[src/rtl/fetch_pc_unit.sv]
// Program-counter and fetch sequencer feeding a registered-read instruction
// memory. Selects the next fetch address (sequential, stall, branch, jr,
// jump), tracks the word the memory is presenting to decode, squashes
// wrong-path words, and traps misaligned redirect targets.
module fetch_pc_unit #(
    parameter logic [31:0] RESET_PC = 32'h0000_0000,
    parameter logic [31:0] PC_STEP  = 32'd4
) (
    input  logic        clk,
    input  logic        rst,
    input  logic        stall,
    input  logic        branch_taken,
    input  logic [31:0] branch_target,
    input  logic        jr,
    input  logic [31:0] jr_target,
    input  logic        jump,
    input  logic [25:0] jump_index,
    output logic [31:0] pc,
    output logic [31:0] pc_plus4,
    output logic [31:0] fetch_pc,
    output logic        fetch_valid,
    output logic        fetch_err
);

    typedef enum logic [1:0] {
        ST_BOOT  = 2'd0,
        ST_RUN   = 2'd1,
        ST_ERROR = 2'd2
    } state_t;

    state_t      state_reg, state_next;
    logic [31:0] pc_reg, pc_next;
    logic [31:0] fetch_pc_reg, fetch_pc_next;
    logic        fetch_valid_reg, fetch_valid_next;
    logic        fetch_err_reg, fetch_err_next;

    logic        redirect;
    logic [31:0] redirect_target;
    logic [31:0] jump_target;
    logic        misaligned;

    // Jump region comes from the jump instruction's own pc + 4, which is the
    // word decode currently holds (fetch_pc), not the speculative pc.
    assign jump_target = ((fetch_pc_reg + 32'd4) & 32'hF000_0000)
                       | {4'b0000, jump_index, 2'b00};
    assign redirect    = branch_taken | jr | jump;

    // Redirect target priority: branch (older instruction) over jr over jump.
    always_comb begin
        redirect_target = jump_target;
        if (branch_taken)
            redirect_target = branch_target;
        else if (jr)
            redirect_target = jr_target;
    end

    assign misaligned = redirect && (redirect_target[1:0] != 2'b00);

    // State and datapath registers; asynchronous reset returns to BOOT.
    always_ff @(posedge clk or negedge rst) begin
        if (!rst) begin
            state_reg       <= ST_BOOT;
            pc_reg          <= RESET_PC;
            fetch_pc_reg    <= 32'h0000_0000;
            fetch_valid_reg <= 1'b0;
            fetch_err_reg   <= 1'b0;
        end else begin
            state_reg       <= state_next;
            pc_reg          <= pc_next;
            fetch_pc_reg    <= fetch_pc_next;
            fetch_valid_reg <= fetch_valid_next;
            fetch_err_reg   <= fetch_err_next;
        end
    end

    // Next-state: BOOT lasts one cycle, a misaligned redirect traps forever.
    always_comb begin
        state_next = state_reg;
        case (state_reg)
            ST_BOOT:  state_next = ST_RUN;
            ST_RUN:   if (misaligned) state_next = ST_ERROR;
            ST_ERROR: state_next = ST_ERROR;
            default:  state_next = ST_BOOT;
        endcase
    end

    // Next pc and fetch-tracking values for the current state and inputs.
    always_comb begin
        pc_next          = pc_reg;
        fetch_pc_next    = fetch_pc_reg;
        fetch_valid_next = fetch_valid_reg;
        fetch_err_next   = fetch_err_reg;
        case (state_reg)
            ST_BOOT: begin
                fetch_valid_next = 1'b0;
            end
            ST_RUN: begin
                if (misaligned) begin
                    fetch_valid_next = 1'b0;
                    fetch_err_next   = 1'b1;
                end else if (redirect) begin
                    // Word read this cycle is wrong-path: track it but squash.
                    pc_next          = redirect_target;
                    fetch_pc_next    = pc_reg;
                    fetch_valid_next = 1'b0;
                end else if (!stall) begin
                    pc_next          = pc_reg + PC_STEP;
                    fetch_pc_next    = pc_reg;
                    fetch_valid_next = 1'b1;
                end
            end
            ST_ERROR: begin
                fetch_valid_next = 1'b0;
                fetch_err_next   = 1'b1;
            end
            default: begin
                fetch_valid_next = 1'b0;
            end
        endcase
    end

    assign pc          = pc_reg;
    assign pc_plus4    = pc_reg + PC_STEP;
    assign fetch_pc    = fetch_pc_reg;
    assign fetch_valid = fetch_valid_reg;
    assign fetch_err   = fetch_err_reg;

endmodule

[config.mk]
export PLATFORM = asap7
export DESIGN_NAME = fetch_pc_unit
export DESIGN_NICKNAME = d
export VERILOG_FILES = /design/src/rtl/fetch_pc_unit.sv
export SDC_FILE = /design/constraint.sdc
export NUM_CORES = 1
export LEC_CHECK = 0
export BUFFER_PORTS_ARGS = -buffer_cell BUFx2_ASAP7_75t_R
export CORE_MARGIN = 2
export CORE_UTILIZATION = 45
export CORNER = WC
export CTS_BUF_LIST = BUFx4_ASAP7_75t_R BUFx8_ASAP7_75t_R
export CTS_CLUSTER_DIAMETER = 30
export DETAILED_ROUTE_END_ITERATION = 7
export HOLD_SLACK_MARGIN = 3.0
export PLACE_DENSITY = 0.77
export SYNTH_ARGS = -nofsm -noshare
export SYNTH_HDL_FRONTEND = slang
export SYNTH_SLANG_ARGS = --single-unit
[constraint.sdc]
# times in ps, capacitances in fF
create_clock -name clk -period 1335 [get_ports clk]
set_clock_uncertainty 5 [all_clocks]
set_input_delay 66.75 -clock clk [delete_from_list [all_inputs] [get_ports clk]]
set_output_delay 66.75 -clock clk [all_outputs]
set_load 5 [all_outputs]
==> results of run 1 <==
[area by class of cell]
class | count | share of cell area (%)
tie | 68 | 3.35
sequential | 68 | 29.0
clock buffer | 10 | 1.23
tap | 90 | 2.96
clock inverter | 6 | 0.657
timing repair buffer | 201 | 16.5
multi-input combinational | 354 | 42.1
inverter | 85 | 4.19
[routing by layer]
metal	wire length [µm]	vias to the layer above	track usage, %
M7	0	-	0
M4	406	116	5.66
M6	0	0	0
M1	-	2293	-
M3	985	668	18.0
M5	128	0	3.42
M2	703	3403	20.2
[cell usage in the layout, fill, tap and decap left out, types with 2 or more instances in the layout]
cell type    synthesis  layout
AO221x1             26      26
XNOR2x2             25      25
NOR2x1              11      11
BUFx4                0       9
AOI211x1             2       2
AOI21x1              5       5
AND4x1               2       2
OA21x2              55      55
OR5x1                4       4
NAND2x1             14      14
INVx1               85      85
OR3x1               35      35
NOR3x1               2       2
DFFASRHQNx1         68      68
BUFx2               34     200
AO22x1               2       2
TIEHIx1              1      68
OAI21x1              7       7
OR2x2               12      12
AND3x1              12      12
AND2x2              32      32
AO32x1               5       5
OR4x1               12      12
AO21x1              71      71
AOI22x1             10      10
OA211x2              6       6
INVx4                0       2
INVx6                0       2
[report_power, final]
group          internal (mW)  switching (mW)
Sequential            0.0795          0.0195
Clock                 0.0136          0.0191
Combinational         0.0905           0.133
Total                  0.184           0.172
[per-stage QoR]
stage	instance area, µm²	power, mW	std cells	util, %	setup WS (ps)
floorplan	72.6	0.266	611	-	740
global placement	86.9	0.323	863	57.8	423
detailed placement	86.9	0.325	863	57.8	409
CTS	88.8	0.357	882	59.1	508
global route	88.8	0.368	882	59.1	462
finish	88.8	0.356	882	59.1	493
[how the worst max path moves through the flow]
stage | start | to | slack [ps] | depth (start not counted)
global route | branch_taken | pc[26] | 462 | 10
floorplan | pc[2] | pc[25] | 740 | 8
global placement | branch_taken | pc[26] | 423 | 10
CTS | branch_taken | pc[26] | 508 | 10
finish | branch_taken | pc[26] | 493 | 10
detailed placement | branch_taken | pc[26] | 409 | 10
[critical path: cells and delay by family]
kind / cells / cell delay, ps
AO/OA/AOI/OAI: 3 / 225
AND/OR/NAND/NOR: 2 / 156
buffers and inverters: 5 / 446
[logic make-up (layout without fill, tap and decap cells)]
kind of cell | Yosys count | in the layout | share of synthesized area (%)
flops | 68 | 68 | 37.0
compound gates | 191 | 191 | 29.7
xor+xnor | 27 | 27 | 6.24
simple gates | 136 | 136 | 17.8
buf+inv | 121 | 302 | 9.24
other cells | 1 | 68 | 0.0628
[what timing repair did]
item                      4_1_cts  5_1_grt
hold endpoints to repair       20        0
hold buffers                    3        0
resized for setup               0        0
==> flow_metrics.py, run 1 <==
metrics = {
    "route": {
        "drc": 0,
        "antenna_left": 0,
        "avgViaCountPerCell": 7.35,
        "drt-total-wl_um": 2220,
        "firstDrtPassIters": 4,
        "drtIter0Drc": 207,
        "routedWlPerCell_um": 2.52,
        "vias": 6480,
    },
    "timing": {
        "hold_violations": 0,
        "timing.hold.ws_ps": 11.5,
        "finalMaxSlewViolations": 0,
        "rsz0062_at_grt": "no",
        "period_share_pct": 63.1,
        "tightest_slew_ps": 225,
        "max_freq_mhz": 1190,
        "setup_tns_ps": 0,
        "slew_headroom_pct": 29.8,
        "finalSetupViolations": 0,
        "min_period_ps": 842,
    },
    "setup_path": {
        "r2r_end": "pc[26]",
        "critPathLaunchType": "primary input",
        "crit_path_top_delay_cell": "BUFx2",
        "cp.required_ps": 1415,
        "cp-end-kind": "flop",
        "timing_worst_setup_path_type": "primary input to flop",
        "slowest_delay_ps": 125,
        "r2r_cells": 8,
        "worst-r2r-setup-slack_ps": 576,
        "r2r-start": "state_reg[0]",
        "arrival_ps": 922,
        "crit_top_cell": "BUFx2",
        "worstPathCellList": "BUFx2 > INVx1 > BUFx2 > AOI21x1 > NAND2x1 > BUFx2 > NAND2x1 > BUFx2 > OA211x2 > AO221x1",
        "worstPathMaxFanout": 40,
    },
    "floorplan": {
        "coreArea_um2": 150,
        "die_w_um": 16.4,
        "chipHeight_um": 16.4,
        "row_count": 45,
        "io_pins": 194,
        "dieArea_um2": 270,
        "initial_utilization_pct": 46.3,
    },
    "clock_tree": {
        "clock-sinks": 68,
        "clkSlewWorstSetupHoldPaths_ps": 39,
        "clk_latency_ps": 93,
        "root_buffer": "BUFx4",
        "clk_path_buf_depth": 2,
        "cts_max_level": 3,
        "cts_buffers": 9,
        "tritoncts": "done",
        "cts_setup_buffers": 0,
    },
    "synth": {
        "synth.largest_area_cell": "DFFASRHQNx1",
        "synth-seq-area-share_pct": 37.0,
        "synthArstFlopShare_pct": 100,
        "synth_top_area_share_pct": 37.0,
        "yosys-top-cells-area": "DFFASRHQNx1, AO21x1, OA21x2",
        "ys.flop_type": "DFFASRHQNx1",
        "ys_warn_count": 1,
        "synth.avg_cell_area_um2": 0.128,
        "synth_cells": 544,
        "syn-cell-area_um2": 69.6,
        "ys_ff_latch": 68,
        "synthTopCellsByCount": "INVx1, AO21x1, DFFASRHQNx1",
        "ys_types": 31,
        "post-synth-top-count-cell": "INVx1",
    },
    "grt": {
        "first_global_vias": 5821,
        "grt_use_total_pct": 9.63,
        "grt_max_degree": 43,
        "grt_pass1_wl_um": 3270,
        "grt-ovfl-total": 0,
    },
    "status": {
        "status": "complete, no violations",
    },
    "cells_and_area": {
        "drive_gt1_share_pct": 44.1,
        "multi_input_area_um2": 37.4,
        "area_delta_synth_final_pct": 27.6,
        "layout.nets": 883,
        "fill_cells": 849,
        "antenna_cells": 0,
        "seqCellArea_um2": 25.8,
    },
    "job": {
        "drv_cap": 0,
    },
    "power": {
        "p_leak_nw": 854,
        "powerDensity_nw_per_um2": 4010,
        "peakVddDrop_mv": 1.11,
    },
    "place": {
        "gp_congestion": 0.628,
        "dp_hpwl_um": 1800,
        "port_buffers": 193,
    },
    "hold_path": {
        "hold_class": "primary input to asynchronous set/reset pin",
    },
}
Note: power is estimated with default switching activity, not from simulation.
==> run 2: changes to the inputs <==
--- a/config.mk
+++ b/config.mk
@@ -5,6 +5,7 @@
 export SDC_FILE = /design/constraint.sdc
 export NUM_CORES = 1
 export LEC_CHECK = 0
+export ABC_AREA = 1
 export BUFFER_PORTS_ARGS = -buffer_cell BUFx2_ASAP7_75t_R
 export CORE_MARGIN = 2
 export CORE_UTILIZATION = 45
@@ -13,7 +14,7 @@
 export CTS_CLUSTER_DIAMETER = 30
 export DETAILED_ROUTE_END_ITERATION = 7
 export HOLD_SLACK_MARGIN = 3.0
-export PLACE_DENSITY = 0.77
+export PLACE_DENSITY = 0.75
 export SYNTH_ARGS = -nofsm -noshare
 export SYNTH_HDL_FRONTEND = slang
 export SYNTH_SLANG_ARGS = --single-unit
==> constraint.sdc (replaced) <==
# times in ps, capacitances in fF
create_clock -name clk -period 845 [get_ports clk]
set_clock_uncertainty 5 [all_clocks]
set_input_delay 42.25 -clock clk [delete_from_list [all_inputs] [get_ports clk]]
set_output_delay 42.25 -clock clk [all_outputs]
set_load 5 [all_outputs]
==> run 2 against run 1 <==
Clock-buffer cell count down 1. Largest cell class unchanged. Die area up 9.7%. Synthesized cell count up 22%. Highest routed layer unchanged. Critical path type is now flop to output port.
==> flow_metrics.py, run 2 <==
metrics = {
    "setup_path": {
        "worstPathMaxFanout": 6,
        "cp-end-kind": "output port",
        "cp.required_ps": 798,
        "critPathLaunchType": "flop",
        "arrival_ps": 628,
        "timing_worst_setup_path_type": "flop to output port",
    },
    "cells_and_area": {
        "area_delta_synth_final_pct": 25.1,
        "final_common_cell": "BUFx2",
        "fin_util_pct": 57.8,
        "layout_common_cells": "BUFx2, INVx1, NOR2x1, DFFASRHQNx1, TIEHIx1",
        "postLayoutCellArea_um2": 98.3,
        "antenna_cells": 0,
        "layout.nets": 1011,
        "drive_gt1_share_pct": 34.1,
    },
    "route": {
        "antenna_left": 0,
        "dr_wl_m3_um": 931,
        "drc": 0,
        "avgViaCountPerCell": 6.25,
        "drtIter0Drc": 111,
        "drt-total-wl_um": 2150,
        "vias": 6348,
        "wl_m2_um": 793,
        "firstDrtPassIters": 4,
        "m4_length_um": 309,
        "routedWlPerCell_um": 2.12,
    },
    "power": {
        "peakVddDrop_mv": 1.27,
        "p_leak_nw": 947,
        "powerDensity_nw_per_um2": 5510,
    },
    "synth": {
        "ys_types": 32,
        "ys_warn_count": 1,
        "synth.avg_cell_area_um2": 0.118,
        "synth_cells": 664,
        "synthArstFlopShare_pct": 100,
        "synthTopCellsByCount": "INVx1, NOR2x1, DFFASRHQNx1",
        "ys.flop_type": "DFFASRHQNx1",
        "synth-seq-area-share_pct": 32.8,
        "yosys-top-cells-area": "DFFASRHQNx1, NOR2x1, INVx1",
        "ys_ff_latch": 68,
        "synth_top_area_share_pct": 32.8,
        "synth.largest_area_cell": "DFFASRHQNx1",
        "syn-cell-area_um2": 78.6,
        "post-synth-top-count-cell": "INVx1",
    },
    "floorplan": {
        "chipHeight_um": 17.2,
        "die_w_um": 17.2,
        "row_count": 48,
        "io_pins": 194,
        "initial_utilization_pct": 46.2,
        "coreArea_um2": 170,
        "dieArea_um2": 296,
    },
    "place": {
        "port_buffers": 193,
        "dp_hpwl_um": 1810,
        "gp_congestion": 0.593,
        "placed_area_um2": 95.3,
    },
    "timing": {
        "setup_tns_ps": 0,
        "finalSetupViolations": 0,
        "slew_headroom_pct": 20.7,
        "timing.hold.ws_ps": 12.2,
        "period_share_pct": 79.9,
        "finalMaxSlewViolations": 0,
        "tightest_slew_ps": 254,
        "min_period_ps": 675,
        "max_freq_mhz": 1480,
        "hold_violations": 0,
        "rsz0062_at_grt": "no",
    },
    "grt": {
        "grt_use_total_pct": 8.74,
        "grt_max_degree": 74,
        "grt-ovfl-total": 0,
        "first_global_vias": 5916,
        "grt_pass1_wl_um": 3280,
    },
    "clock_tree": {
        "cts_max_level": 3,
        "tritoncts": "done",
        "cts_buffers": 9,
        "clk_latency_ps": 96,
        "cts_hold_buf": 13,
        "clk_path_buf_depth": 2,
        "clkSlewWorstSetupHoldPaths_ps": 40,
        "clock-sinks": 68,
        "cts_setup_buffers": 0,
        "root_buffer": "BUFx4",
    },
    "hold_path": {
        "hold_class": "primary input to asynchronous set/reset pin",
    },
    "status": {
        "status": "complete, no violations",
    },
    "job": {
        "drv_cap": 0,
    },
}
[run 2: changes by cell type in the layout (fill, tap and decap cells not counted), moves of 17 or more]
cell / before / now
INVx1: 85 / 131
NAND2x1: 14 / 60
NOR2x1: 11 / 121
OA21x2: 55 / 17
OAI21x1: 7 / 24
OR3x1: 35 / 1
XNOR2x2: 25 / 0
XOR2x2: 1 / 18
[run 2: path summary, 6_finish.rpt]
check / start / end / slack [ps] / cells past startpoint
worst max register to register: state_reg[1] / pc[23] / 282 / 8
worst min register to register: fetch_err / fetch_err / 77 / 1
worst min-delay path: rst / fetch_pc[25] / 12 / 4
min in group clk: jr_target[13] / pc[13] / 18 / 5
worst max-delay path: pc[2] / pc_plus4[26] / 170 / 9
max in group asynchronous: rst / pc[6] / 754 / 4
[run 2: area by class of cell]
cell class	count	area, µm²
sequential	68	25.8
fill	998	71.7
tap	96	2.80
inverter	135	6.02
clock buffer	9	0.919
timing repair buffer	212	15.6
tie	68	2.97
multi-input combinational	421	43.3
clock inverter	7	0.933
[run 2: kinds of logic after synthesis]
family          Yosys count  synth area share [%]
simple gates            239                  28.0
buf+inv                 174                  12.0
compound gates          164                  23.4
flops                    68                  32.8
xor+xnor                 18                  3.67
other cells               1                0.0557
[run 2: routing by layer]
metal	vias up	share of wire, %	GRT usage [%]
M5	0	5.5	3.57
M6	0	0	0
M7	-	0	0
M3	440	43	16.0
M4	116	14	5.27
M2	3297	37	18.3
M1	2495	-	-
[run 2: through the flow]
step	setup WS [ps]	total power, mW	std cells
final	170	0.542	1016
after global routing	146	0.562	1016
after CTS	170	0.545	1014
after detailed placement	228	0.493	985
after global placement	237	0.491	985
after floorplan	319	0.410	731
[run 2: worst max-delay path, stage by stage, from the launching register on]
cell,delay [ps]
DFFASRHQNx1,139
NOR2x2,56
NAND2x2,51
NOR2x2,44
NAND2x2,44
NOR2x2,38
NAND2x1,44
NAND2x1,31
AND2x2,39
BUFx2,41
[run 2: power by group]
part / leakage [nW] / internal [mW] / switching (mW)
Combinational: 760 / 0.119 / 0.204
Clock: 27.4 / 0.0194 / 0.0324
Sequential: 159 / 0.119 / 0.0466
==> run 3: changes to the inputs <==
==> constraint.sdc (replaced) <==
# times in ps, capacitances in fF
create_clock -name clk -period 646 [get_ports clk]
set_clock_uncertainty 5 [all_clocks]
set_input_delay 32.3 -clock clk [delete_from_list [all_inputs] [get_ports clk]]
set_output_delay 32.3 -clock clk [all_outputs]
set_load 5 [all_outputs]
==> run 3 against run 2 <==
Die area unchanged. Clock power up 25%. Setup slack worse by 140 ps. Final cell count about the same. Global-route usage down 0.11 points. Utilization down 0.077 points. Largest power group unchanged.
==> flow_metrics.py, run 3 (synthesized netlist as in run 2, its figures left out) <==
metrics = {
    "status": {
        "status": "complete, no violations",
    },
    "clock_tree": {
        "cts_max_level": 3,
        "clk_path_buf_depth": 2,
        "clock-sinks": 68,
        "clkSlewWorstSetupHoldPaths_ps": 36,
        "tritoncts": "done",
        "clk_latency_ps": 93,
        "cts_buffers": 9,
        "cts_resized": 0,
        "root_buffer": "BUFx4",
    },
    "setup_path": {
        "arrival_ps": 576,
        "timing_worst_setup_path_type": "flop to output port",
        "worstPathMaxFanout": 6,
        "r2r-start": "pc[3]",
        "cp.required_ps": 609,
        "critPathLaunchType": "flop",
        "cp-end-kind": "output port",
        "crit_start": "pc[3]",
    },
    "cells_and_area": {
        "layout.nets": 1013,
        "antenna_cells": 0,
        "stdcell_count": 1017,
        "drive_gt1_share_pct": 34.2,
        "layout_common_cells": "BUFx2, INVx1, NOR2x1, DFFASRHQNx1, TIEHIx1",
        "final_common_cell": "BUFx2",
        "area_delta_synth_final_pct": 25.0,
        "fin_util_pct": 57.8,
    },
    "grt": {
        "grt_max_degree": 64,
        "grt_use_total_pct": 8.63,
        "use_m2_pct": 17.8,
        "first_global_vias": 5786,
        "grt_pass1_wl_um": 3230,
        "gr-usage-m3_pct": 16.0,
        "busiest_layer": "M2",
        "use_m4_pct": 5.49,
        "grt-ovfl-total": 0,
    },
    "timing": {
        "rsz0062_at_grt": "no",
        "finalSetupViolations": 0,
        "tightest_slew_ps": 267,
        "finalMaxSlewViolations": 0,
        "max_freq_mhz": 1630,
        "period_share_pct": 94.9,
        "setup_tns_ps": 0,
        "hold_violations": 0,
        "slew_headroom_pct": 16.6,
        "min_period_ps": 613,
        "timing.hold.ws_ps": 7.89,
        "fin_ws_ps": 33.0,
    },
    "place": {
        "pre_cts_ws_ps": 117,
        "dp_hpwl_um": 1800,
        "placed_cells": 987,
        "port_buffers": 193,
        "gp_congestion": 0.594,
    },
    "power": {
        "combinationalPowerShare_pct": 60.7,
        "p_leak_nw": 949,
        "powerDensity_nw_per_um2": 7190,
        "peakVddDrop_mv": 1.71,
        "pwr-share-clk_pct": 9.2,
        "sw_frac_of_total_pct": 51.2,
        "p_switching_mw": 0.362,
        "cellInternalPower_mw": 0.343,
        "p_seq_share_pct": 30.2,
    },
    "floorplan": {
        "initial_utilization_pct": 46.2,
        "chipHeight_um": 17.2,
        "coreArea_um2": 170,
        "die_w_um": 17.2,
        "io_pins": 194,
        "dieArea_um2": 296,
        "row_count": 48,
    },
    "route": {
        "firstDrtPassIters": 3,
        "wl_m2_um": 775,
        "antenna_left": 0,
        "drtIter0Drc": 116,
        "vias": 6365,
        "avgViaCountPerCell": 6.26,
        "drt-total-wl_um": 2150,
        "drc": 0,
        "routedWlPerCell_um": 2.12,
        "dr_wl_m3_um": 958,
        "m4_length_um": 319,
    },
    "job": {
        "drv_cap": 0,
    },
    "hold_path": {
        "hold_class": "primary input to asynchronous set/reset pin",
    },
}
## run 3: cell types whose count changed in the layout (fill, tap and decap cells not counted), sizes merged
cell,previous run,this run
BUF,221,225
INV,141,139
CKINVDC,1,0
## run 3: cell type report
type	count	area [µm²]
Clock buffer	11	1.27
Multi-Input combinational cell	421	43.3
Inverter	135	6.02
Tap cell	96	2.80
Clock inverter	4	0.292
Timing Repair Buffer	214	15.8
Sequential cell	68	25.8
Tie cell	68	2.97
Fill cell	1002	71.9
## run 3: metrics by stage
step                      power (mW)  area [µm²]
after floorplan                0.537        81.5
after global placement         0.641        95.5
after detailed placement       0.643        95.5
after CTS                      0.709        98.1
after global routing           0.734        98.2
final                          0.706        98.2
## run 3: worst max-delay path, cell delays in order (launching register included)
cell and delay, ps:
DFFASRHQNx1 122, NOR2x2 47, NAND2x2 46, NOR2x2 41, NAND2x2 43, NOR2x2 37, NAND2x1 38, NAND2x1 27
AND2x2 37, BUFx2 41
## run 3: repair_timing
item,4_1_cts,5_1_grt
hold endpoints to repair,37,0
hold buffers,14,0
setup buffers,0,1
endpoints found under the setup margin,0,2
## run 3: path summary, 6_finish.rpt
| kind | endpoint | slack, ps | depth (start not counted) |
|---|---|---|---|
| min in group clk | pc[20] | 12 | 5 |
| worst max register to register | pc[19] | 164 | 8 |
| worst max-delay path | pc_plus4[26] | 33 | 9 |
| worst min register to register | fetch_err | 76 | 1 |
| max in group asynchronous | pc[12] | 573 | 3 |
| worst min-delay path | fetch_pc[12] | 8 | 3 |
## run 3: metal layers
layer	part of all wire, %	vias to the layer above
M7	0	-
M6	0	0
M3	45	427
M2	36	3334
M1	-	2498
M5	4.6	2
M4	15	104
## run 3: power by group through the flow
stage / clock network (mW) / logic [mW] / registers, mW
2_1_floorplan: 0 / 0.340 / 0.196
3_3_place_gp: 0 / 0.425 / 0.216
3_5_place_dp: 0 / 0.426 / 0.217
4_1_cts: 0.0653 / 0.429 / 0.215
5_1_grt: 0.0687 / 0.448 / 0.217
6_report: 0.0646 / 0.428 / 0.213
